File: config.mk
export PLATFORM = ihp-sg13g2
export DESIGN_NAME = servo_pulse_decoder_flat
export DESIGN_NICKNAME = d
export VERILOG_FILES = /design/src/rtl/servo_pulse_decoder_if.sv /design/src/rtl/servo_pulse_decoder.sv /design/src/flat_wrapper.sv
export SDC_FILE = /design/constraint.sdc
export NUM_CORES = 1
export LEC_CHECK = 0
export ABC_AREA = 1
export BUFFER_PORTS_ARGS = -buffer_cell sg13g2_buf_2
export CAP_MARGIN = 10
export CORE_UTILIZATION = 50
export CTS_CLUSTER_SIZE = 5
export DETAILED_ROUTE_END_ITERATION = 16
export PLACE_DENSITY_LB_ADDON = 0.1
export SLEW_MARGIN = 20
export SYNTH_ARGS = -nofsm -noshare
export SYNTH_HDL_FRONTEND = slang
export SYNTH_SLANG_ARGS = --single-unit
File: constraint.sdc
create_clock -name clk -period 2.6 [get_ports clk]
set_input_delay 0 -clock clk [delete_from_list [all_inputs] [get_ports clk]]
set_output_delay 0 -clock clk [all_outputs]
set_load 0.02 [all_outputs]
File: src/rtl/servo_pulse_decoder_if.sv
// servo_pulse_decoder_if
//   Groups the pulse-decoder signals so that a producer/consumer and the
//   decoder share one bundle. clk and rst_n stay plain module ports.
//
//   Signals:
//     ena        clock enable; all decoder state holds while low
//     pwm_in     asynchronous servo pulse input
//     position   last accepted position (0 = 1.0 ms, 255 ~ 2.0 ms)
//     pos_valid  one-cycle strobe: position was just updated
//     pos_err    one-cycle strobe: a pulse was rejected (glitch or overlong)
//     link_ok    high while accepted pulses keep arriving within the timeout
//     dbg_state  current decoder FSM state, for observation only
//
//   Handshake: there is no back-pressure. pos_valid and pos_err are
//   fire-and-forget strobes that are high for exactly one clock and are
//   never high together; position is stable and already updated in the
//   pos_valid cycle and holds until the next pos_valid. The consumer must
//   sample on every cycle in which a strobe is high.
//
//   Modports:
//     slave   the decoder (drives the results)
//     master  the side that drives ena/pwm_in and consumes the results
interface servo_pulse_decoder_if;
    logic       ena;
    logic       pwm_in;
    logic [7:0] position;
    logic       pos_valid;
    logic       pos_err;
    logic       link_ok;
    logic [1:0] dbg_state;

    modport slave (
        input  ena,
        input  pwm_in,
        output position,
        output pos_valid,
        output pos_err,
        output link_ok,
        output dbg_state
    );

    modport master (
        output ena,
        output pwm_in,
        input  position,
        input  pos_valid,
        input  pos_err,
        input  link_ok,
        input  dbg_state
    );
endinterface

File: src/rtl/servo_pulse_decoder.sv
// servo_pulse_decoder
//   Measures the high time of an RC-servo PWM pulse in clock cycles and
//   converts it to an 8-bit position: position 0 at MIN_WIDTH cycles, one
//   LSB per STEP cycles above that, saturating at 255. Pulses shorter than
//   MIN_ACCEPT or reaching MAX_WIDTH are rejected with pos_err. link_ok
//   drops after FRAME_TIMEOUT cycles without an accepted pulse.
//
//   Ports:
//     clk    clock (10 MHz nominal)
//     rst_n  asynchronous active-low reset
//     bus    servo_pulse_decoder_if.slave (ena, pwm_in in; position,
//            pos_valid, pos_err, link_ok, dbg_state out)
module servo_pulse_decoder #(
    parameter int unsigned MIN_WIDTH     = 10000,
    parameter int unsigned STEP          = 39,
    parameter int unsigned MIN_ACCEPT    = 5000,
    parameter int unsigned MAX_WIDTH     = 25000,
    parameter int unsigned FRAME_TIMEOUT = 250000
) (
    input  logic                 clk,
    input  logic                 rst_n,
    servo_pulse_decoder_if.slave bus
);
    localparam logic [17:0] MIN_W   = 18'(MIN_WIDTH);
    localparam logic [17:0] STEP_M1 = 18'(STEP - 1);
    localparam logic [17:0] ACC_W   = 18'(MIN_ACCEPT);
    localparam logic [17:0] MAX_W   = 18'(MAX_WIDTH);
    localparam logic [17:0] TMO_W   = 18'(FRAME_TIMEOUT);

    typedef enum logic [1:0] {
        ST_ARM      = 2'd0,
        ST_IDLE     = 2'd1,
        ST_HIGH     = 2'd2,
        ST_OVERLONG = 2'd3
    } state_t;

    state_t      state_q, state_d;
    logic        s_meta_q, s_q, s_d_q;
    logic [1:0]  arm_cnt_q, arm_cnt_d;
    logic [17:0] width_q, width_d;
    logic [17:0] pre_q, pre_d;
    logic [7:0]  acc_q, acc_d;
    logic [7:0]  position_q, position_d;
    logic        pos_valid_q, pos_valid_d;
    logic        pos_err_q, pos_err_d;
    logic [17:0] tmo_q, tmo_d;
    logic        link_q, link_d;

    logic        rise, fall, clear;
    logic [17:0] base_w, base_p, w_inc, p_inc;
    logic [7:0]  base_a, a_inc;

    // Synchronizer plus one delay flop for edge detection; frozen with ena
    // so edges that happen while disabled are never observed.
    always_ff @(posedge clk or negedge rst_n) begin
        if (!rst_n) begin
            s_meta_q <= 1'b0;
            s_q      <= 1'b0;
            s_d_q    <= 1'b0;
        end else if (bus.ena) begin
            s_meta_q <= bus.pwm_in;
            s_q      <= s_meta_q;
            s_d_q    <= s_q;
        end
    end

    assign rise = s_q & ~s_d_q;
    assign fall = ~s_q & s_d_q;

    // One counting step for an edge at which s = 1. The rise edge itself
    // counts, so on a rise the step starts from cleared counters.
    // Division-free mapping: once the width exceeds MIN_WIDTH, every STEP
    // further cycles add one to a saturating accumulator.
    always_comb begin
        clear  = (state_q == ST_IDLE) && rise;
        base_w = clear ? 18'd0 : width_q;
        base_p = clear ? 18'd0 : pre_q;
        base_a = clear ? 8'd0  : acc_q;
        w_inc  = (base_w >= MAX_W) ? MAX_W : base_w + 18'd1;
        p_inc  = base_p;
        a_inc  = base_a;
        if (w_inc > MIN_W) begin
            if (base_p >= STEP_M1) begin
                p_inc = 18'd0;
                if (base_a != 8'hFF) begin
                    a_inc = base_a + 8'd1;
                end
            end else begin
                p_inc = base_p + 18'd1;
            end
        end
    end

    // Decoder FSM. ARM first lets the synchronizer fill with real samples
    // (three enabled edges) so that the reset zeros are not mistaken for a
    // low input; it then waits for the input to be low.
    always_comb begin
        state_d     = state_q;
        arm_cnt_d   = arm_cnt_q;
        width_d     = width_q;
        pre_d       = pre_q;
        acc_d       = acc_q;
        position_d  = position_q;
        pos_valid_d = 1'b0;
        pos_err_d   = 1'b0;
        case (state_q)
            ST_ARM: begin
                if (arm_cnt_q != 2'd3) begin
                    arm_cnt_d = arm_cnt_q + 2'd1;
                end else if (!s_q) begin
                    state_d = ST_IDLE;
                end
            end
            ST_IDLE: begin
                if (rise) begin
                    state_d = ST_HIGH;
                    width_d = w_inc;
                    pre_d   = p_inc;
                    acc_d   = a_inc;
                end
            end
            ST_HIGH: begin
                if (fall) begin
                    state_d = ST_IDLE;
                    if (width_q < ACC_W) begin
                        pos_err_d = 1'b1;
                    end else begin
                        position_d  = acc_q;
                        pos_valid_d = 1'b1;
                    end
                end else begin
                    width_d = w_inc;
                    pre_d   = p_inc;
                    acc_d   = a_inc;
                    if (w_inc == MAX_W) begin
                        pos_err_d = 1'b1;
                        state_d   = ST_OVERLONG;
                    end
                end
            end
            ST_OVERLONG: begin
                if (fall) begin
                    state_d = ST_IDLE;
                end
            end
            default: state_d = ST_ARM;
        endcase
    end

    // Link monitor: only accepted pulses restart the timeout.
    always_comb begin
        tmo_d  = tmo_q;
        link_d = link_q;
        if (pos_valid_d) begin
            tmo_d  = 18'd0;
            link_d = 1'b1;
        end else if (tmo_q != TMO_W) begin
            tmo_d = tmo_q + 18'd1;
            if (tmo_d == TMO_W) begin
                link_d = 1'b0;
            end
        end
    end

    always_ff @(posedge clk or negedge rst_n) begin
        if (!rst_n) begin
            state_q     <= ST_ARM;
            arm_cnt_q   <= 2'd0;
            width_q     <= 18'd0;
            pre_q       <= 18'd0;
            acc_q       <= 8'd0;
            position_q  <= 8'd0;
            pos_valid_q <= 1'b0;
            pos_err_q   <= 1'b0;
            tmo_q       <= 18'd0;
            link_q      <= 1'b0;
        end else begin
            // Strobes are not held across a disabled edge, so they cannot
            // reappear when ena returns.
            pos_valid_q <= bus.ena & pos_valid_d;
            pos_err_q   <= bus.ena & pos_err_d;
            if (bus.ena) begin
                state_q    <= state_d;
                arm_cnt_q  <= arm_cnt_d;
                width_q    <= width_d;
                pre_q      <= pre_d;
                acc_q      <= acc_d;
                position_q <= position_d;
                tmo_q      <= tmo_d;
                link_q     <= link_d;
            end
        end
    end

    assign bus.position  = position_q;
    assign bus.pos_valid = pos_valid_q & bus.ena;
    assign bus.pos_err   = pos_err_q & bus.ena;
    assign bus.link_ok   = link_q;
    assign bus.dbg_state = state_q;
endmodule

File: src/flat_wrapper.sv
// flat-port wrapper written by rule: the top's interface ports become plain ports
module servo_pulse_decoder_flat 
#(
    parameter int unsigned MIN_WIDTH     = 10000,
    parameter int unsigned STEP          = 39,
    parameter int unsigned MIN_ACCEPT    = 5000,
    parameter int unsigned MAX_WIDTH     = 25000,
    parameter int unsigned FRAME_TIMEOUT = 250000
)
  (clk, rst_n, bus_ena, bus_pwm_in, bus_position, bus_pos_valid, bus_pos_err, bus_link_ok, bus_dbg_state);
  servo_pulse_decoder_if bus_i ();
  input  logic clk;
  input  logic rst_n;
  input wire logic [$bits(bus_i.ena)-1:0] bus_ena;
  input wire logic [$bits(bus_i.pwm_in)-1:0] bus_pwm_in;
  output wire logic [$bits(bus_i.position)-1:0] bus_position;
  output wire logic [$bits(bus_i.pos_valid)-1:0] bus_pos_valid;
  output wire logic [$bits(bus_i.pos_err)-1:0] bus_pos_err;
  output wire logic [$bits(bus_i.link_ok)-1:0] bus_link_ok;
  output wire logic [$bits(bus_i.dbg_state)-1:0] bus_dbg_state;
  assign bus_i.ena = bus_ena;
  assign bus_i.pwm_in = bus_pwm_in;
  assign bus_position = bus_i.position;
  assign bus_pos_valid = bus_i.pos_valid;
  assign bus_pos_err = bus_i.pos_err;
  assign bus_link_ok = bus_i.link_ok;
  assign bus_dbg_state = bus_i.dbg_state;
  servo_pulse_decoder #(.MIN_WIDTH(MIN_WIDTH), .STEP(STEP), .MIN_ACCEPT(MIN_ACCEPT), .MAX_WIDTH(MAX_WIDTH), .FRAME_TIMEOUT(FRAME_TIMEOUT)) u_core (.clk(clk), .rst_n(rst_n), .bus(bus_i));
endmodule
* Word level (Yosys, flattened, before mapping)
Index checks and enable logic that the tools add are counted.
Storage, ports and cells: flip-flop bits (word level) 80, input port bits 4, output and inout bits 13, logic and storage cells 93
Operators by class: add/subtract/negate cells 5, magnitude comparators 4, eq/ne operators 14, muxes and demuxes 37, bitwise gates (word level) 9, reductions and logical operators 11
Operator list (number):
- $mux W18 | 11
- $pmux W18 S2 | 2
- $add A18 B1 Y18 const B | 3
- $mux W8 | 6
- $eq A18 B15 Y1 const B | 1
- $eq A18 B18 Y1 const B | 1
- $ge A18 B15 Y1 const B | 1
- $ge A18 B6 Y1 const B | 1
- $gt A18 B14 Y1 const B | 1
- $lt A18 B13 Y1 const B | 1
- $ne A18 B18 Y1 const B | 1
- $pmux W8 S2 | 1
- $mux W2 | 6
- $mux W1 | 10
- $add A8 B1 Y8 const B | 1
- $ne A2 B2 Y1 const B | 4
- $ne A8 B8 Y1 const B | 1
- $pmux W2 S4 | 1
- $reduce_and A4 Y1 | 2
- $and A1 B1 Y1 | 6
- $reduce_and A3 Y1 | 2
- $reduce_and A6 Y1 | 1
- $reduce_bool A2 Y1 | 3
- $eq A2 B2 Y1 const B | 2
- other kinds (8) | 11

* Longest topological paths before layout
Gate-level depths: netlist of the first run.
depth in word-level cells 11, mapped depth 22, depth with buffers taken out 21

* Worst setup path after synthesis of the first run
OpenSTA, ideal clock, no wires.
kind flip-flop to flip-flop, start register u_core.state_q[1], in the netlist u_core.bus.dbg_state[1], end register u_core.pre_q[5], setup time 0.118 ns, data arrival time 1.874 ns, required time 2.482 ns, path slack 0.608 ns, stages on the path, launching flop included 17, buffers on the path 0, clock period less this slack 1.992 ns, path through dfrbpq_1 > nor2_2 > nand2_2 > nand4_1 > nor3_2 > nand4_1 > nor3_1 > nand3_1 > xor2_1 > nand2_2 > nand2_2 > nand2_2 > nor2_2 > nand4_1 > nand2_1 > nand2_1 > nand2_1
Between the ends: cells in the longest elaborated chain, start to end 9, elaborated cells on any way between the ends 20, classes of those cells 2 x add/sub; 3 x order compare; 4 x eq/ne; 8 x mux; 3 x reduce/logical
Ends and longest elaborated chain:
- from (decl) | line servo_pulse_decoder.sv:37 | state_t state_q, state_d;
- from (signal assigned) | line servo_pulse_decoder.sv:183 | state_q <= state_d;
- $eq A2 B1 Y1 | line servo_pulse_decoder.sv:75, servo_pulse_decoder.sv:106
- $logic_and A1 B1 Y1 | line servo_pulse_decoder.sv:75 | clear = (state_q == ST_IDLE) && rise;
- $mux W18 | line servo_pulse_decoder.sv:76 | base_w = clear ? 18'd0 : width_q;
- $add A18 B1 Y18 or $ge A18 B15 Y1 (tied branches) | line servo_pulse_decoder.sv:79 | w_inc = (base_w >= MAX_W) ? MAX_W : base_w + 18'd1;
- $mux W18 | line servo_pulse_decoder.sv:79
- $gt A18 B14 Y1 | line servo_pulse_decoder.sv:82 | if (w_inc > MIN_W) begin
- $mux W18 | line servo_pulse_decoder.sv:82
- $mux W18, on equally long branches | line servo_pulse_decoder.sv:123, servo_pulse_decoder.sv:115
- $pmux W18 S2 | line servo_pulse_decoder.sv:106 | case (state_q)
- to (signal assigned) | line servo_pulse_decoder.sv:186 | pre_q <= pre_d;
- to (decl) | line servo_pulse_decoder.sv:41 | logic [17:0] pre_q, pre_d;
Several ways; a longest one is shown, not always the timed one. The select of a mux whose other input is x is not followed. A chain may end at the register's enable or synchronous reset.

* Worst setup path after layout of the first run
start register u_core.state_q[0], in the netlist u_core.bus.dbg_state[0], end register u_core.pre_q[4]
The elaborated chain is that of the path after synthesis.

==> results of run 1 <==
==> power by group through the flow <==
stage          logic, W  registers (W)  clock network [W]
2_1_floorplan  0.000726        0.00225                  0
3_3_place_gp    0.00101        0.00226                  0
3_5_place_dp    0.00103        0.00226                  0
4_1_cts         0.00104        0.00224           0.000793
5_1_grt         0.00119        0.00228           0.000843
6_report        0.00105        0.00224           0.000769
==> critical path, cell delays in order (launching register included) <==
cell and delay, ps:
dfrbpq_1 240, inv_4 60, nor2_2 90, nand2_2 150, buf_1 170, nand2_1 70, nor2_1 60, nand2_1 60
a21oi_2 120, inv_2 70, buf_1 150, nand4_1 140, nor2_1 80, nand2_1 70, nand3_1 60, nand2_2 60
nand2_2 90, nand2_2 90, nor2_2 110, nand3_1 130, nand2_1 70, nand3_1 70, nand2_1 40
==> state kept, by name, indices dropped and copies added (netlist names), 2 cells and up <==
register,flops
u_core.acc_q,8
u_core.arm_cnt_q,2
u_core.bus.dbg_state,2
u_core.bus.position,8
u_core.pre_q,18
u_core.tmo_q,18
u_core.width_q,15
==> synthesized netlist by cell type, drive strengths merged <==
master  number  area (um^2)
a21oi       30          272
inv         64          357
o21ai       40          363
mux2         5         90.7
nor2b       17          158
dfrbpq      77         3770
a21o         1         12.7
a221oi       1         14.5
nor3         8         79.8
nand4       18          196
xor2         2         29.0
nor2        61          472
nand3b       6         76.2
nor4         7         76.2
nand2       86          653
nand3       27          245
a22oi       11          119
buf         14          105
nand2b      13          118
xnor2       11          160
==> cell families after synthesis <==
kind of cell / share of synthesized area
buf+inv: 0.0628
simple gates: 0.281
compound gates: 0.106
mux: 0.0123
xor+xnor: 0.0256
flops: 0.512
==> how the worst max path moves through the flow <==
| stage | from | endpoint | cells after the start |
|---|---|---|---|
| global route | u_core.bus.dbg_state[0] | u_core.pre_q[2] | 21 |
| floorplan | u_core.bus.dbg_state[1] | u_core.pre_q[5] | 16 |
| CTS | u_core.bus.dbg_state[0] | u_core.pre_q[16] | 16 |
| global placement | u_core.bus.dbg_state[0] | u_core.pre_q[10] | 16 |
| finish | u_core.bus.dbg_state[0] | u_core.pre_q[4] | 22 |
| detailed placement | u_core.bus.dbg_state[1] | u_core.pre_q[16] | 15 |
==> metal layers <==
metal / vias up / routed length, um / GRT usage
Metal1: 1828 / - / -
Metal2: 1578 / 6530 / 0.187
Metal3: 82 / 5180 / 0.107
Metal4: 0 / 426 / 0.00149
Metal5: - / 0 / 0
==> layout make-up <==
cell class	count	share of cell area
flip-flops and latches	77	0.464
clock buffers	17	0.0482
inverters	64	0.0439
clock inverters	3	0.00201
repair buffers	54	0.0564
multi-input cells	344	0.386
==> stage by stage <==
| step | total power (W) | hold slack [ps] | instance area [um^2] | setup slack (ps) | cells |
|---|---|---|---|---|---|
| 2_1_floorplan | 0.00298 | 97.0 | 7370 | 608 | 499 |
| 3_3_place_gp | 0.00327 | 188 | 7630 | 287 | 531 |
| 3_5_place_dp | 0.00329 | 190 | 7630 | 178 | 531 |
| 4_1_cts | 0.00408 | 204 | 8080 | 157 | 554 |
| 5_1_grt | 0.00431 | 208 | 8140 | 11.5 | 559 |
| 6_report | 0.00406 | 226 | 8140 | 256 | 559 |
==> timing repair <==
item / in CTS / in global routing
hold buffers: 3 / 0
setup endpoints to repair: 0 / 22
setup buffers: 0 / 5
gates resized for setup: 0 / 2
endpoints found under the hold margin: 8 / 0
==> out/results.tsv, run 1 <==
metric	value	unit
Final Hold Viols	0	
crit start category	flip-flop	
internal power	0.00294	W
wirelength, routed	12.1	mm
Final Skew	7.59	ps
commonest non-fill, non-tap cells in the layout	78 x nand2_1, 77 x dfrbpq_1, 64 x inv_1	
initial antenna violation count	0	
largest net degree at the start of global routing	17	
Syn Nets	503	
io pins	17	
yosys warns	1	
Max Freq	427	MHz
die width	156	um
Clock Latency Late Sink	330	ps
number of global-route vias before repair	3541	
root buf cell	buf_4	
share of post-route cells with drive strength above 1	0.104	
post-synthesis cell count	499	
ANT nets after route	0	
multi-input combinational cell area	3140	um^2
max-fanout violation count	1	
row cnt	31	
commonest non-fill, non-tap cell in the layout	nand2_1	
Final GP Congestion	0.444	
period utilisation layout	0.902	
NetSw	0.00112	W
first-pass detailed-route iteration total	5	
RSZ-0062 raised after global routing	false	
flop2flop setup slack	260	ps
hold path depth	3	
Crit path required time	2810	ps
outcome	complete, but fails checks	
TNS Setup	0	ps
CORE AREA	14200	um^2
Hold WC Path Type	input port to flip-flop	
Layout fillers	775	
Diodes inserted	0	
WHS Endpoint	u_core.s_meta_q	
Via density	6.24	
WL/cell	21.7	um
Rel. slew slack	0.869	
CTS buffer count	17	
Peak VDD IR	6.76	mV
sw frac	0.276	
Sinks on Clock Net	77	
clock share of power	0.189	
Worst EP arrival	2560	ps
final setup fails	0	
sequential area share after synthesis	0.512	
Setup CP Type	flip-flop to flip-flop	
pwr/cell area	499	nW/um^2
Initial Utilization	0.520	
failing checks	max-fanout violations	
I/O Buffers	16	
Comb power frac	0.258	
clock slew at reported path FFs	30	ps
GRT Total Usage	0.0717	
FF/Latch Area	3770	um^2
Initial DRC Count	249	
Hold Path Origin	bus_pwm_in	
Area growth syn-to-layout	10.4	%
LEAKAGE	417	nW
via count	3488	
DRC viols	0	
Post-Syn Area	7370	um^2
Crit. End Element	flip-flop	
deepest clock path buffer count	2	
H-tree Lvls	4	
Detail Placement HPWL	9.20	mm
first-pass GRT wire length	20.6	mm
fin crit period	2340	ps
CP max FO	8	
Flop pwr share	0.552	
Tapcell Cnt	0	
post-synthesis cell type count	27	
Final Max Tran Viols	0	
area of the die	24500	um^2
Max-Cap Viols	0	
FF-to-FF Start	u_core.bus.dbg_state[0]	
fin util	0.574	
total grt overflow	0	
Die H	156	um
Worst R2R End	u_core.pre_q[4]	
Worst Reg-to-Reg Cells	22	
NumNets Final	562	
CTS tree	built	
worst-margin pin slew	328	ps
number of synthesized register bits	77	
syn avg cell area	14.8	um^2
Power figures use the tool's default switching activity.
==> run 2, diff against run 1 <==
CORE_UTILIZATION = 47   (was 50)
==> run 2 against run 1 <==
Net effect:
- the run still ends with max-fanout violations unresolved
- first-iteration DRC count shrank 41%
- sequential power is essentially flat
- global-route usage shrank 0.74 points
- total power shrank 0.67%
- critical path depth shrank 5
- die area grew 4.9%
- worst hold slack lost 9.3 ps
- cell count grew 0.18%
- setup slack gained 19 ps
- fmax grew 0.80%
- critical endpoint is now u_core.pre_q[5]
- largest cell class unchanged
- largest power group unchanged
- highest routed layer unchanged
==> out/results.tsv, run 2 (synthesis results as in run 1) <==
metric	value	unit	change
ANT nets after route	0		unchanged
Final Skew	8.57	ps	+0.984 ps
pwr/cell area	496	nW/um^2	-0.60%
die width	160	um	+2.4%
Area growth syn-to-layout	10.3	%	about the same
wirelength, routed	11.6	mm	-4.6%
Sinks on Clock Net	77		unchanged
Final Max Tran Viols	0		unchanged
number of global-route vias before repair	3410		-3.7%
NumNets Final	563		+0.18%
commonest non-fill, non-tap cell in the layout	nand2_1		
worst-margin pin slew	298	ps	-30.5 ps
largest net degree at the start of global routing	17		unchanged
fin crit period	2330	ps	-18.5 ps
failing checks	max-fanout violations		
hold path depth	3		unchanged
initial antenna violation count	0		unchanged
Hold WC Path Type	input port to flip-flop		
Clock Latency Late Sink	340	ps	about the same
Top Registers	u_core.pre_q: 18 flops, u_core.tmo_q: 18 flops, u_core.width_q: 15 flops		
Final Hold Viols	0		unchanged
period utilisation layout	0.894		-0.00713
Tapcell Cnt	0		unchanged
total chip power	0.00403	W	-0.67%
I/O Buffers	16		unchanged
WHS Endpoint	u_core.s_meta_q		
Final GP Congestion	0.453		+2.1%
CTS buffer count	17		unchanged
CP max FO	8		unchanged
NetSw	0.00110	W	-2.3%
commonest non-fill, non-tap cells in the layout	78 x nand2_1, 77 x dfrbpq_1, 64 x inv_1		
Initial DRC Count	147		-41%
first-pass GRT wire length	19.6	mm	-4.9%
internal power	0.00294	W	about the same
via count	3399		-2.6%
max-fanout violation count	1		unchanged
GRT Total Usage	0.0643		-0.00738
outcome	complete, but fails checks		
Via density	6.07		-2.7%
first-pass detailed-route iteration total	4		-1
H-tree Lvls	4		unchanged
flop2flop setup slack	270	ps	+20 ps
io pins	17		unchanged
Initial Utilization	0.488		-0.0317
DRC viols	0		unchanged
Worst Reg-to-Reg Cells	17		-23%
Max-Cap Viols	0		unchanged
total grt overflow	0		unchanged
Detail Placement HPWL	8.75	mm	-4.9%
Rel. slew slack	0.881		+0.0122
Crit path required time	2820	ps	about the same
Layout fillers	856		+10%
Die H	160	um	+2.4%
Flop pwr share	0.555		+0.003
CORE AREA	15100	um^2	+6.5%
TNS Setup	0	ps	unchanged
Max Freq	430	MHz	+0.80%
clock share of power	0.191		+0.002
final setup fails	0		unchanged
fin area	8130	um^2	about the same
Crit. End Element	flip-flop		
Worst EP arrival	2540	ps	-20 ps
WL/cell	20.7	um	-4.8%
Diodes inserted	0		unchanged
row cnt	32		+3.2%
Hold Path Origin	bus_pwm_in		
LEAKAGE	474	nW	+14%
share of post-route cells with drive strength above 1	0.100		-0.00376
CTS tree	built		
Worst R2R End	u_core.pre_q[5]		
crit start category	flip-flop		
dpl cell area	7640	um^2	+0.12%
root buf cell	buf_4		
Setup CP Type	flip-flop to flip-flop		
clock slew at reported path FFs	30	ps	about the same
Peak VDD IR	6.77	mV	+0.20%
FF-to-FF Start	u_core.bus.dbg_state[0]		
area of the die	25700	um^2	+4.9%
Comb power frac	0.254		-0.004
deepest clock path buffer count	2		unchanged
sw frac	0.272		-0.00446
[run 2: changes by cell type in the layout (fill, tap and decap cells not counted), sizes merged]
cell	previous run	this run
buf	68	69
[run 2: worst max path at each step]
stage                                 start                to  slack (ps)  cells past startpoint
floorplan           u_core.bus.dbg_state[1]   u_core.pre_q[5]         610                     16
global placement    u_core.bus.dbg_state[0]   u_core.pre_q[5]         270                     17
detailed placement  u_core.bus.dbg_state[0]  u_core.pre_q[12]         210                     16
CTS                 u_core.bus.dbg_state[0]   u_core.pre_q[5]         190                     17
global route        u_core.bus.dbg_state[0]   u_core.pre_q[5]         -20                     22
finish              u_core.bus.dbg_state[0]   u_core.pre_q[5]         270                     17
[run 2: repair_timing]
item / 4_1_cts / 5_1_grt
endpoints found under the hold margin: 6 / 0
hold buffers: 3 / 0
setup buffers: 0 / 5
resized for setup: 0 / 1
endpoints found under the setup margin: 0 / 13
[run 2: routing by layer]
layer	global-route usage	up-vias	wire, um
Metal3	0.0995	66	5080
Metal4	0	0	265
Metal2	0.166	1505	6220
Metal1	-	1828	-
Metal5	0	-	0
[run 2: area by class of cell]
type	count	area, um^2	area share
flip-flops and latches	77	3770	0.464
clock inverters	3	16.3	0.00201
clock buffers	17	392	0.0482
multi-input cells	344	3140	0.386
repair buffers	55	459	0.0564
inverters	64	357	0.0440
[run 2: metrics by stage]
step / setup WS, ps / hold slack, ps / utilization / instances
6_report: 274 / 217 / 0.539 / 560
2_1_floorplan: 608 / 97.0 / - / 499
3_5_place_dp: 207 / 192 / 0.506 / 532
5_1_grt: -16.3 / 189 / 0.539 / 560
4_1_cts: 190 / 209 / 0.536 / 555
3_3_place_gp: 269 / 190 / 0.506 / 532
[run 2: power by group through the flow]
| stage | sequential (W) | clock (W) | combinational, W |
|---|---|---|---|
| floorplan | 0.00225 | 0 | 0.000726 |
| global placement | 0.00225 | 0 | 0.00101 |
| detailed placement | 0.00225 | 0 | 0.00102 |
| CTS | 0.00224 | 0.000791 | 0.00103 |
| global route | 0.00227 | 0.000831 | 0.00117 |
| finish | 0.00224 | 0.000770 | 0.00102 |
[run 2: critical path: stages (launching register included)]
cell	delay, ps
dfrbpq_1	220
inv_4	50
nor2_2	50
nand2_2	80
nand4_1	220
nor3_2	180
nand4_1	240
nor3_1	130
nand3_1	170
xor2_1	180
nand2_2	90
nand2_2	80
nand2_2	90
nor2_2	120
nand4_1	150
nand2_1	60
nand2_1	50
nand2_1	40
